<file path="src/rtl/dcache_pkg.sv">
// Shared types and address helpers for the direct-mapped write-back data cache.
// Holds the FSM state encoding, default geometry and the tag/index/offset extractors.
package dcache_pkg;

    typedef enum logic [1:0] {
        IDLE      = 2'd0,
        WRITEBACK = 2'd1,
        ALLOCATE  = 2'd2
    } state_t;

    localparam int DEF_LINES      = 8;
    localparam int DEF_WORDS_LINE = 4;
    localparam int DEF_ADDR_W     = 30;
    localparam int WORD_W         = 64;

    function automatic logic [63:0] addr_field(input logic [63:0] addr, input int lsb, input int width);
        return (addr >> lsb) & ((64'd1 << width) - 64'd1);
    endfunction

    function automatic logic [63:0] addr_offset(input logic [63:0] addr, input int ofs_w);
        return addr_field(addr, 0, ofs_w);
    endfunction

    function automatic logic [63:0] addr_index(input logic [63:0] addr, input int ofs_w, input int idx_w);
        return addr_field(addr, ofs_w, idx_w);
    endfunction

    function automatic logic [63:0] addr_tag(input logic [63:0] addr, input int ofs_w, input int idx_w,
                                             input int tag_w);
        return addr_field(addr, ofs_w + idx_w, tag_w);
    endfunction

endpackage

</file>
<file path="src/rtl/dcache_dm_wb_if.sv">
// Core-side and memory-side signals of the data cache in one bundle.
// The slave modport is the cache; the master modport is the core plus line memory around it.
interface dcache_dm_wb_if
    import dcache_pkg::*;
#(
    parameter int ADDR_W     = DEF_ADDR_W,
    parameter int WORDS_LINE = DEF_WORDS_LINE
);
    localparam int OFS_W = $clog2(WORDS_LINE);

    logic                         proc_read;
    logic                         proc_write;
    logic [ADDR_W-1:0]            proc_addr;
    logic [WORD_W-1:0]            proc_wdata;
    logic [WORD_W-1:0]            proc_rdata;
    logic                         proc_stall;
    logic                         mem_read;
    logic                         mem_write;
    logic [ADDR_W-OFS_W-1:0]      mem_addr;
    logic [WORD_W*WORDS_LINE-1:0] mem_wdata;
    logic [WORD_W*WORDS_LINE-1:0] mem_rdata;
    logic                         mem_ready;

    modport slave (
        input  proc_read, proc_write, proc_addr, proc_wdata, mem_rdata, mem_ready,
        output proc_rdata, proc_stall, mem_read, mem_write, mem_addr, mem_wdata
    );

    modport master (
        output proc_read, proc_write, proc_addr, proc_wdata, mem_rdata, mem_ready,
        input  proc_rdata, proc_stall, mem_read, mem_write, mem_addr, mem_wdata
    );

endinterface

</file>
<file path="src/rtl/dcache_line_array.sv">
// Valid/dirty/tag/data storage for the cache: one write port (word store or line fill)
// and a combinational read of the addressed line.
module dcache_line_array
    import dcache_pkg::*;
#(
    parameter int LINES      = DEF_LINES,
    parameter int WORDS_LINE = DEF_WORDS_LINE,
    parameter int TAG_W      = 25,
    localparam int INDEX_W   = $clog2(LINES),
    localparam int OFS_W     = $clog2(WORDS_LINE),
    localparam int LINE_W    = WORD_W * WORDS_LINE
) (
    input  logic               clk,
    input  logic               rst,
    input  logic [INDEX_W-1:0] idx,
    input  logic               word_we,
    input  logic [OFS_W-1:0]   ofs,
    input  logic [WORD_W-1:0]  word_data,
    input  logic               fill_we,
    input  logic [TAG_W-1:0]   fill_tag,
    input  logic [LINE_W-1:0]  fill_data,
    output logic               rd_valid,
    output logic               rd_dirty,
    output logic [TAG_W-1:0]   rd_tag,
    output logic [LINE_W-1:0]  rd_line
);

    logic [LINES-1:0]  valid_q;
    logic [LINES-1:0]  dirty_q;
    logic [TAG_W-1:0]  tag_q  [LINES];
    logic [LINE_W-1:0] data_q [LINES];

    // NOTE: sequential state is written with <= so every flop samples pre-edge values, independent of statement order.
    always_ff @(posedge clk) begin
        if (rst) begin
            valid_q <= '0;
            dirty_q <= '0;
        end else if (fill_we) begin
            valid_q[idx] <= 1'b1;
            dirty_q[idx] <= 1'b0;
        end else if (word_we) begin
            dirty_q[idx] <= 1'b1;
        end
    end

    // NOTE: tag and data arrays are deliberately not reset; valid gates their use, so they can map to plain RAM.
    always_ff @(posedge clk) begin
        if (fill_we) begin
            tag_q[idx]  <= fill_tag;
            data_q[idx] <= fill_data;
        end else if (word_we) begin
            data_q[idx][int'(ofs)*WORD_W +: WORD_W] <= word_data;
        end
    end

    assign rd_valid = valid_q[idx];
    assign rd_dirty = dirty_q[idx];
    assign rd_tag   = tag_q[idx];
    assign rd_line  = data_q[idx];

endmodule

</file>
<file path="src/rtl/dcache_dm_wb.sv">
// Direct-mapped, write-back, write-allocate data cache: same-cycle hits, FSM-driven victim write-back and refill.
// Define DCACHE_STAT_EN to add the access_cnt/miss_cnt statistics outputs.
module dcache_dm_wb
    import dcache_pkg::*;
#(
    parameter int LINES      = DEF_LINES,
    parameter int WORDS_LINE = DEF_WORDS_LINE,
    parameter int ADDR_W     = DEF_ADDR_W
) (
    input  logic               clk,
    input  logic               rst,
    dcache_dm_wb_if.slave      bus
`ifdef DCACHE_STAT_EN
    ,
    output logic [31:0]        access_cnt,
    output logic [31:0]        miss_cnt
`endif
);

    localparam int INDEX_W = $clog2(LINES);
    localparam int OFS_W   = $clog2(WORDS_LINE);
    localparam int TAG_W   = ADDR_W - INDEX_W - OFS_W;
    localparam int LINE_W  = WORD_W * WORDS_LINE;
    localparam int LADDR_W = ADDR_W - OFS_W;

    logic [63:0]        addr_ext;
    logic [TAG_W-1:0]   req_tag;
    logic [INDEX_W-1:0] req_idx;
    logic [OFS_W-1:0]   req_ofs;

    assign addr_ext = 64'(bus.proc_addr);
    assign req_ofs  = OFS_W'(addr_offset(addr_ext, OFS_W));
    assign req_idx  = INDEX_W'(addr_index(addr_ext, OFS_W, INDEX_W));
    assign req_tag  = TAG_W'(addr_tag(addr_ext, OFS_W, INDEX_W, TAG_W));

    state_t              state;
    logic                mem_read_q;
    logic                mem_write_q;
    logic [LADDR_W-1:0]  mem_addr_q;

    logic                rd_valid;
    logic                rd_dirty;
    logic [TAG_W-1:0]    rd_tag;
    logic [LINE_W-1:0]   rd_line;

    logic                is_read;
    logic                is_write;
    logic                req;
    logic                in_idle;
    logic                hit;
    logic                miss;
    logic                stall;
    logic                word_we;
    logic                fill_we;
    logic [WORD_W-1:0]   rdata;

    dcache_line_array #(
        .LINES      (LINES),
        .WORDS_LINE (WORDS_LINE),
        .TAG_W      (TAG_W)
    ) u_lines (
        .clk       (clk),
        .rst       (rst),
        .idx       (req_idx),
        .word_we   (word_we),
        .ofs       (req_ofs),
        .word_data (bus.proc_wdata),
        .fill_we   (fill_we),
        .fill_tag  (req_tag),
        .fill_data (bus.mem_rdata),
        .rd_valid  (rd_valid),
        .rd_dirty  (rd_dirty),
        .rd_tag    (rd_tag),
        .rd_line   (rd_line)
    );

    always_comb begin
        // A store wins over a load when the core raises both.
        is_write = bus.proc_write;
        is_read  = bus.proc_read && !bus.proc_write;
        req      = is_read || is_write;
        in_idle  = (state == IDLE);
        hit      = rd_valid && (rd_tag == req_tag);
        miss     = in_idle && req && !hit;
        stall    = !in_idle || miss;
        word_we  = in_idle && is_write && hit;
        fill_we  = (state == ALLOCATE) && bus.mem_ready;
        // NOTE: give every always_comb output a default before any conditional so no path infers a latch.
        rdata    = '0;
        if (in_idle && is_read && hit) begin
            rdata = rd_line[int'(req_ofs)*WORD_W +: WORD_W];
        end
    end

    always_ff @(posedge clk) begin
        if (rst) begin
            state       <= IDLE;
            mem_read_q  <= 1'b0;
            mem_write_q <= 1'b0;
            mem_addr_q  <= '0;
        end else begin
            case (state)
                IDLE: begin
                    if (miss) begin
                        if (rd_valid && rd_dirty) begin
                            state       <= WRITEBACK;
                            mem_write_q <= 1'b1;
                            mem_addr_q  <= {rd_tag, req_idx};
                        end else begin
                            state      <= ALLOCATE;
                            mem_read_q <= 1'b1;
                            mem_addr_q <= {req_tag, req_idx};
                        end
                    end
                end
                WRITEBACK: begin
                    // Victim data comes straight from the array, which cannot change while the core is stalled.
                    if (bus.mem_ready) begin
                        state       <= ALLOCATE;
                        mem_write_q <= 1'b0;
                        mem_read_q  <= 1'b1;
                        mem_addr_q  <= {req_tag, req_idx};
                    end
                end
                ALLOCATE: begin
                    if (bus.mem_ready) begin
                        state      <= IDLE;
                        mem_read_q <= 1'b0;
                    end
                end
                default: begin
                    state       <= IDLE;
                    mem_read_q  <= 1'b0;
                    mem_write_q <= 1'b0;
                end
            endcase
        end
    end

    assign bus.proc_rdata = rdata;
    assign bus.proc_stall = stall;
    assign bus.mem_read   = mem_read_q;
    assign bus.mem_write  = mem_write_q;
    assign bus.mem_addr   = mem_addr_q;
    assign bus.mem_wdata  = rd_line;

`ifdef DCACHE_STAT_EN
    always_ff @(posedge clk) begin
        if (rst) begin
            access_cnt <= '0;
            miss_cnt   <= '0;
        end else begin
            if (req && !stall) access_cnt <= access_cnt + 32'd1;
            if (miss)          miss_cnt   <= miss_cnt + 32'd1;
        end
    end
`endif

endmodule
</file>
<file path="src/flat_wrapper.sv">
// flat-port wrapper written by rule: the top's interface ports become plain ports
module dcache_dm_wb_flat import dcache_pkg::*;
#(
    parameter int LINES      = DEF_LINES,
    parameter int WORDS_LINE = DEF_WORDS_LINE,
    parameter int ADDR_W     = DEF_ADDR_W
)
  (clk, rst, bus_proc_read, bus_proc_write, bus_proc_addr, bus_proc_wdata, bus_mem_rdata, bus_mem_ready, bus_proc_rdata, bus_proc_stall, bus_mem_read, bus_mem_write, bus_mem_addr, bus_mem_wdata);
  dcache_dm_wb_if #(.ADDR_W(ADDR_W), .WORDS_LINE(WORDS_LINE)) bus_i ();
  input  logic clk;
  input  logic rst;
  input wire logic [$bits(bus_i.proc_read)-1:0] bus_proc_read;
  input wire logic [$bits(bus_i.proc_write)-1:0] bus_proc_write;
  input wire logic [$bits(bus_i.proc_addr)-1:0] bus_proc_addr;
  input wire logic [$bits(bus_i.proc_wdata)-1:0] bus_proc_wdata;
  input wire logic [$bits(bus_i.mem_rdata)-1:0] bus_mem_rdata;
  input wire logic [$bits(bus_i.mem_ready)-1:0] bus_mem_ready;
  output wire logic [$bits(bus_i.proc_rdata)-1:0] bus_proc_rdata;
  output wire logic [$bits(bus_i.proc_stall)-1:0] bus_proc_stall;
  output wire logic [$bits(bus_i.mem_read)-1:0] bus_mem_read;
  output wire logic [$bits(bus_i.mem_write)-1:0] bus_mem_write;
  output wire logic [$bits(bus_i.mem_addr)-1:0] bus_mem_addr;
  output wire logic [$bits(bus_i.mem_wdata)-1:0] bus_mem_wdata;
  assign bus_i.proc_read = bus_proc_read;
  assign bus_i.proc_write = bus_proc_write;
  assign bus_i.proc_addr = bus_proc_addr;
  assign bus_i.proc_wdata = bus_proc_wdata;
  assign bus_i.mem_rdata = bus_mem_rdata;
  assign bus_i.mem_ready = bus_mem_ready;
  assign bus_proc_rdata = bus_i.proc_rdata;
  assign bus_proc_stall = bus_i.proc_stall;
  assign bus_mem_read = bus_i.mem_read;
  assign bus_mem_write = bus_i.mem_write;
  assign bus_mem_addr = bus_i.mem_addr;
  assign bus_mem_wdata = bus_i.mem_wdata;
  dcache_dm_wb #(.LINES(LINES), .WORDS_LINE(WORDS_LINE), .ADDR_W(ADDR_W)) u_core (.clk(clk), .rst(rst), .bus(bus_i));
endmodule
</file>
<file path="config.mk">
export PLATFORM = asap7
export DESIGN_NAME = dcache_dm_wb_flat
export DESIGN_NICKNAME = d
export VERILOG_FILES = /design/src/rtl/dcache_pkg.sv /design/src/rtl/dcache_dm_wb_if.sv /design/src/rtl/dcache_line_array.sv /design/src/rtl/dcache_dm_wb.sv /design/src/flat_wrapper.sv
export SDC_FILE = /design/constraint.sdc
export NUM_CORES = 2
export LEC_CHECK = 0
export ABC_CLOCK_PERIOD_IN_PS = 1180
export BUFFER_PORTS_ARGS = -buffer_cell BUFx3_ASAP7_75t_R
export CAP_MARGIN = 25
export CORE_MARGIN = 2
export CORE_UTILIZATION = 61
export CORNER = WC
export DETAILED_ROUTE_END_ITERATION = 7
export GPL_TIMING_DRIVEN = 0
export PLACE_DENSITY = 0.81
export SYNTH_ARGS = -nofsm -noshare
export SYNTH_HDL_FRONTEND = slang
export SYNTH_SLANG_ARGS = --single-unit
</file>
<file path="constraint.sdc">
# times in ps, capacitances in fF
create_clock -name clk -period 1180 [get_ports clk]
set_input_delay 236 -clock clk [delete_from_list [all_inputs] [get_ports clk]]
set_output_delay 236 -clock clk [all_outputs]
set_load 1 [all_outputs]
</file>
; After elaboration in Yosys (flattened, before gate mapping)
; Memory sizes are Yosys's and may differ from the RTL's.
; Cells that the tools add are included.
[op_classes]
eq_ne = 8
magnitude_cmp = 2
n_mux = 287
n_bitwise = 261
add_sub_neg = 1
shift = 3
n_reduce_logical = 23
[op_table]
columns = cell, count
row1 = 1-bit 2-to-1 mux, 269
row2 = 256-bit 2-to-1 mux, 1
row3 = 1-bit OR, 256
row4 = 64-bit by 33-bit variable shift with 256-bit output (first input constant), 1
row5 = 256-bit by 9-bit indexed part select with 64-bit output, 1
row6 = 64-bit by 33-bit indexed part select with 256-bit output, 1
row7 = 28-bit 2-to-1 mux, 3
row8 = 64-bit 2-to-1 mux, 1
row9 = 28-bit one-hot mux with 2 select lines, 1
row10 = 8-bit negator with 33-bit output, 1
row11 = 25-bit == test, 1
row12 = 8-bit 2-to-1 mux, 2
row13 = 8-bit OR, 2
row14 = 1-bit logical AND, 11
row15 = 2-bit != test (second input constant), 5
row16 = 8-bit bitwise AND, 1
row17 = 2-bit 2-to-1 mux, 4
row18 = 8-bit NOT, 1
row19 = 4-bit AND reduction, 2
row20 = 1-bit binary-select mux with 3-bit select, 2
row21 = 1-bit one-hot mux with 3 select lines, 2
row22 = 2-bit one-hot mux with 3 select lines, 1
row23 = 3-bit AND reduction, 2
row24 = 3-bit by 4-bit < comparator with 1-bit output (second input constant), 1
row25 = 9 further kinds, 13
[totals]
in_bits = 355
mem_bits_rw = 2248
out_inout_bits = 351
regBits = 48
mem_count = 2
[mem_list]
columns = name, words, word_bits, rd, rd_ports_with_merged_regs, wr, line
row1 = u_core.u_lines.data_q, 8, 256, 1, 0, 1, dcache_line_array.sv:31  ; logic [LINE_W-1:0] data_q [LINES];
row2 = u_core.u_lines.tag_q, 8, 25, 1, 0, 1, dcache_line_array.sv:30  ; logic [TAG_W-1:0] tag_q [LINES];

; Longest topological paths before layout
[logic_depth]
ltp_word = 8
ltp_mapped = 17
mapped_depth_nobuf = 10

; Hierarchy
; A second synthesis with hierarchy kept.
[unflattened]
cells_unflattened = 13624
hier_area_um2 = 1658.752
[modules_own_cells]
columns = module, n_inst, area_each_um2, cells_each, seq_area_each_um2
row1 = dcache_line_array, 1, 1575.311, 12797, 660.182
row2 = dcache_dm_wb, 1, 83.441, 827, 9.331

; Worst setup path after synthesis
; OpenSTA, ideal clock, no wires.
[synth_timing]
path_kind = input port to output port
start = input port bus_proc_addr[2]
end = output port bus_proc_rdata[18]
arrival_ps = 856.9
path_buffers = 8
slack_ps = 87.1
t_required_ps = 944.0
path_stages = 13
cell_sequence = BUFx12f -> BUFx3 -> BUFx2 -> BUFx2 -> OR3x1 -> BUFx2 -> BUFx2 -> BUFx2 -> BUFx2 -> OAI22x1 -> OR4x1 -> OA211x2 -> OA21x2
[synth_lines]
columns = element, line
row1 = "start, declared", flat_wrapper.sv:14  ; input wire logic [$bits(bus_i.proc_addr)-1:0] bus_proc_addr;
row2 = memory read 8 x 256 bit, -
row3 = via bus_mem_wdata[82], flat_wrapper.sv:23  ; output wire logic [$bits(bus_i.mem_wdata)-1:0] bus_mem_wdata;
row4 = 256-bit by 9-bit indexed part select with 64-bit output, dcache_dm_wb.sv:91  ; rdata = rd_line[int'(req_ofs)*WORD_W +: WORD_W];
row5 = 64-bit 2-to-1 mux, dcache_dm_wb.sv:90  ; if (in_idle && is_read && hit) begin
row6 = "end, declared", flat_wrapper.sv:18  ; output wire logic [$bits(bus_i.proc_rdata)-1:0] bus_proc_rdata;
; The timed path passes the listed nets, and every way through them passes these cells. The select of a mux whose other input is x is not followed.

; Final worst setup path
[layout_timing]
start = input port bus_proc_addr[2]
end = output port bus_proc_rdata[26]
[layout_between]
elab_chain_len = 5
[layout_rtl]
columns = element, line
row1 = branches (longest 4 deep; another with memory read 8 x 256 bit), -
row2 = 64-bit 2-to-1 mux (*), dcache_dm_wb.sv:90
; Every way passes the cells marked *. The select of a mux whose other input is x is not followed.

==> qor.yml <==
outcome: "complete, but fails checks"
violations: "negative setup slack"
clock.fmax_mhz: 825
tightest_slew_ps: 303
fin_crit_ps: 1213
cts_buffers: 140
grt.m4_usage: 0.205
clk_path_buf_depth: 4
n_fill_cell: 16200
end_kind: "output port"
grt_usage: 0.260
cts_tree: "built"
cts-root-buf: "BUFx16f"
switching_share: 0.260
seqPwrFrac: 0.420
final_util: 0.667
fin_crit_sh: 1.03
gr-usage-m2: 0.481
htreeDepth: 4
syn-num-nets: 14900
start_util: 0.613
path_clk_slew_ps: 22
comb_power_share: 0.327
setup_violations: 58
io_buffer_count: 684
pin_count: 706
rows: 209
clock_latency_ps: 179
place_hpwl_mm: 59.1
die_x_um: 60.6
drv_slew: 0
grt_pass1_wl_mm: 106
cp-start-kind: "input port"
finalWirelength_mm: 84.2
hold_path_class: "reg -> reg"
clock_power_share: 0.253
hold_viol: 0
synth_seq_cells: 2296
maxCapViolCount: 0
fin_ws_ps: -32.6
netlist_instances: 14500
syn2layout_area_growth_pct: 8.91
first_iter_violations: 4807
rsz0062_at_grt: "yes"
ys_types: 41
drtAntennaViolNets: 0
ys_warn_count: 1
dpl_cell_area_um2: 2030
required_ps: 944
die-area_um2: 3670
vias_per_cell: 9.89
ir_drop_v: 0.00175
first_global_vias: 125000
synthArstFlopShare: 0
wl_per_cell_um: 5.22
post-route-cell-area_um2: 2130
drt_pass1_iterations: 6
power.net_switching_w: 0.00188
p_int_w: 0.00533
grtUsagem3: 0.459
critPathKind: "in -> out"
die_h_um: 60.6
slew_headroom: 0.0532
n_antenna_cell: 0
worstPathMaxFanout: 10
synthFlopType: "DFFHQNx1"
via_count: 160000
cts_sinks: 2296
synth-seq-area-share: 0.342
place.gp.congestion: 0.708
grt_max_degree: 25
p_leak_nw: 29600
syn_area_per_cell_um2: 0.135
critical_path_arrival_ps: 977
grt-ovfl-total: 0
fin_worst_skew_ps: 21.7
drc: 0
top_usage_layer: "M2"
core_region_area_um2: 3190
fin_nets: 15800
p_per_area_nw_per_um2: 3400
drive_gt1_frac: 0.582
synth_area_um2: 1960
cells in the mapped netlist, types with 18 or more instances:
cell type | count | share of area
AND2x2 | 30 | 0.0013
AND3x1 | 91 | 0.0041
AO21x1 | 237 | 0.011
BUFx2 | 938 | 0.035
BUFx3 | 723 | 0.032
BUFx6f | 1637 | 0.12
DFFHQNx1 | 2296 | 0.34
INVx1 | 149 | 0.0033
NAND2x1 | 2181 | 0.098
NAND2x2 | 32 | 0.0024
NOR2x1 | 143 | 0.0064
OA211x2 | 2256 | 0.13
OA21x2 | 158 | 0.0082
OA22x2 | 18 | 0.0013
OAI22x1 | 1014 | 0.076
OR2x2 | 2204 | 0.099
OR3x1 | 50 | 0.0022
OR4x1 | 267 | 0.014
worst paths after layout:
| kind | from | to | slack (ps) | cells after the start |
|---|---|---|---|---|
| worst min-delay path | u_core.u_lines.valid_q[1] | u_core.u_lines.valid_q[1] | 83 | 1 |
| worst min register to register | u_core.u_lines.valid_q[1] | u_core.u_lines.valid_q[1] | 83 | 1 |
| worst max-delay path | bus_proc_addr[2] | bus_proc_rdata[26] | -33 | 14 |
| worst max register to register | u_core.u_lines.tag_q[3][12] | u_core.u_lines.data_q[4][91] | 224 | 13 |
layout by cell type (no fill, tap or decap), types with 17 or more instances in the layout:
| cell type | instances |
|---|---|
| BUFx2 | 814 |
| BUFx24 | 140 |
| NAND2x2 | 35 |
| BUFx6f | 1689 |
| BUFx12f | 24 |
| BUFx10 | 32 |
| INVx1 | 147 |
| AND3x1 | 91 |
| BUFx16f | 17 |
| AO21x1 | 231 |
| OA211x2 | 2256 |
| BUFx3 | 1457 |
| NOR2x1 | 142 |
| OA21x2 | 158 |
| OAI22x1 | 1014 |
| DFFHQNx1 | 2296 |
| OA22x2 | 18 |
| OR2x2 | 2204 |
| OR4x1 | 259 |
| OR3x1 | 49 |
| AND2x2 | 28 |
| NAND2x1 | 2178 |
| INVx3 | 23 |
| BUFx4f | 74 |
critical path, stage by stage:
cell,delay [ps]
BUFx12f,23
BUFx6f,43
BUFx6f,44
BUFx4f,51
OR3x1,32
BUFx3,51
BUFx12f,50
BUFx6f,52
BUFx6f,52
OAI22x1,39
OR4x1,88
OA211x2,63
OA21x2,42
BUFx3,30
flip-flops by register name, indices dropped and copies added, names as in the netlist:
name	flops
u_core.bus.mem_write	1
u_core.bus.mem_read	1
u_core.bus.mem_addr	28
u_core.u_lines.data_q	2048
u_core.u_lines.valid_q	8
u_core.u_lines.dirty_q	8
u_core.state	2
u_core.u_lines.tag_q	200
routing by layer:
metal / share of wire / routed length [µm]
M7: 0.0012 / 97
M6: 0.0076 / 639
M5: 0.099 / 8330
M4: 0.23 / 19500
M3: 0.41 / 34400
M2: 0.25 / 21300
layout make-up:
type,count,area (µm²),area share
Sequential cell,2296,670,0.314
Clock buffer,215,74.5,0.0350
Clock inverter,34,3.91,0.00183
Multi-Input combinational cell,8777,908,0.427
Inverter,150,6.62,0.00311
Timing Repair Buffer,741,65.0,0.0305
Tap cell,629,18.3,0.00861
Buffer,3306,383,0.180
logic make-up after synthesis:
family          share of synthesized area
simple gates                        0.229
buf+inv                             0.193
flops                               0.342
compound gates                      0.235
xor+xnor                         0.000582
per-stage QoR:
step / instances / power (W) / setup WS (ps) / TNS (ps) / hold slack [ps]
after global routing: 16100 / 0.00733 / -8.75 / -80.0 / 84.2
after global placement: 15800 / 0.00538 / -393 / -48739 / 82.9
after CTS: 16100 / 0.00716 / 0.457 / 0 / 83.8
after detailed placement: 15800 / 0.00540 / -393 / -48219 / 83.3
final: 16100 / 0.00725 / -32.6 / -545 / 83.4
after floorplan: 14500 / 0.00504 / 87.1 / 0 / 80.2
power by group through the flow:
stage / combinational [W] / sequential (W) / clock, W
after global routing: 0.00242 / 0.00306 / 0.00185
after floorplan: 0.00200 / 0.00304 / 0
after global placement: 0.00229 / 0.00309 / 0
final: 0.00237 / 0.00305 / 0.00183
after CTS: 0.00233 / 0.00303 / 0.00180
after detailed placement: 0.00231 / 0.00308 / 0
timing repair:
action                     CTS  global route
resized for setup          560            57
setup endpoints to repair  245            54
pin swaps                   20            16
setup buffers               35            13
hold buffers                 0             0
cloned                       3             3
(Power assumes the default switching activity.)
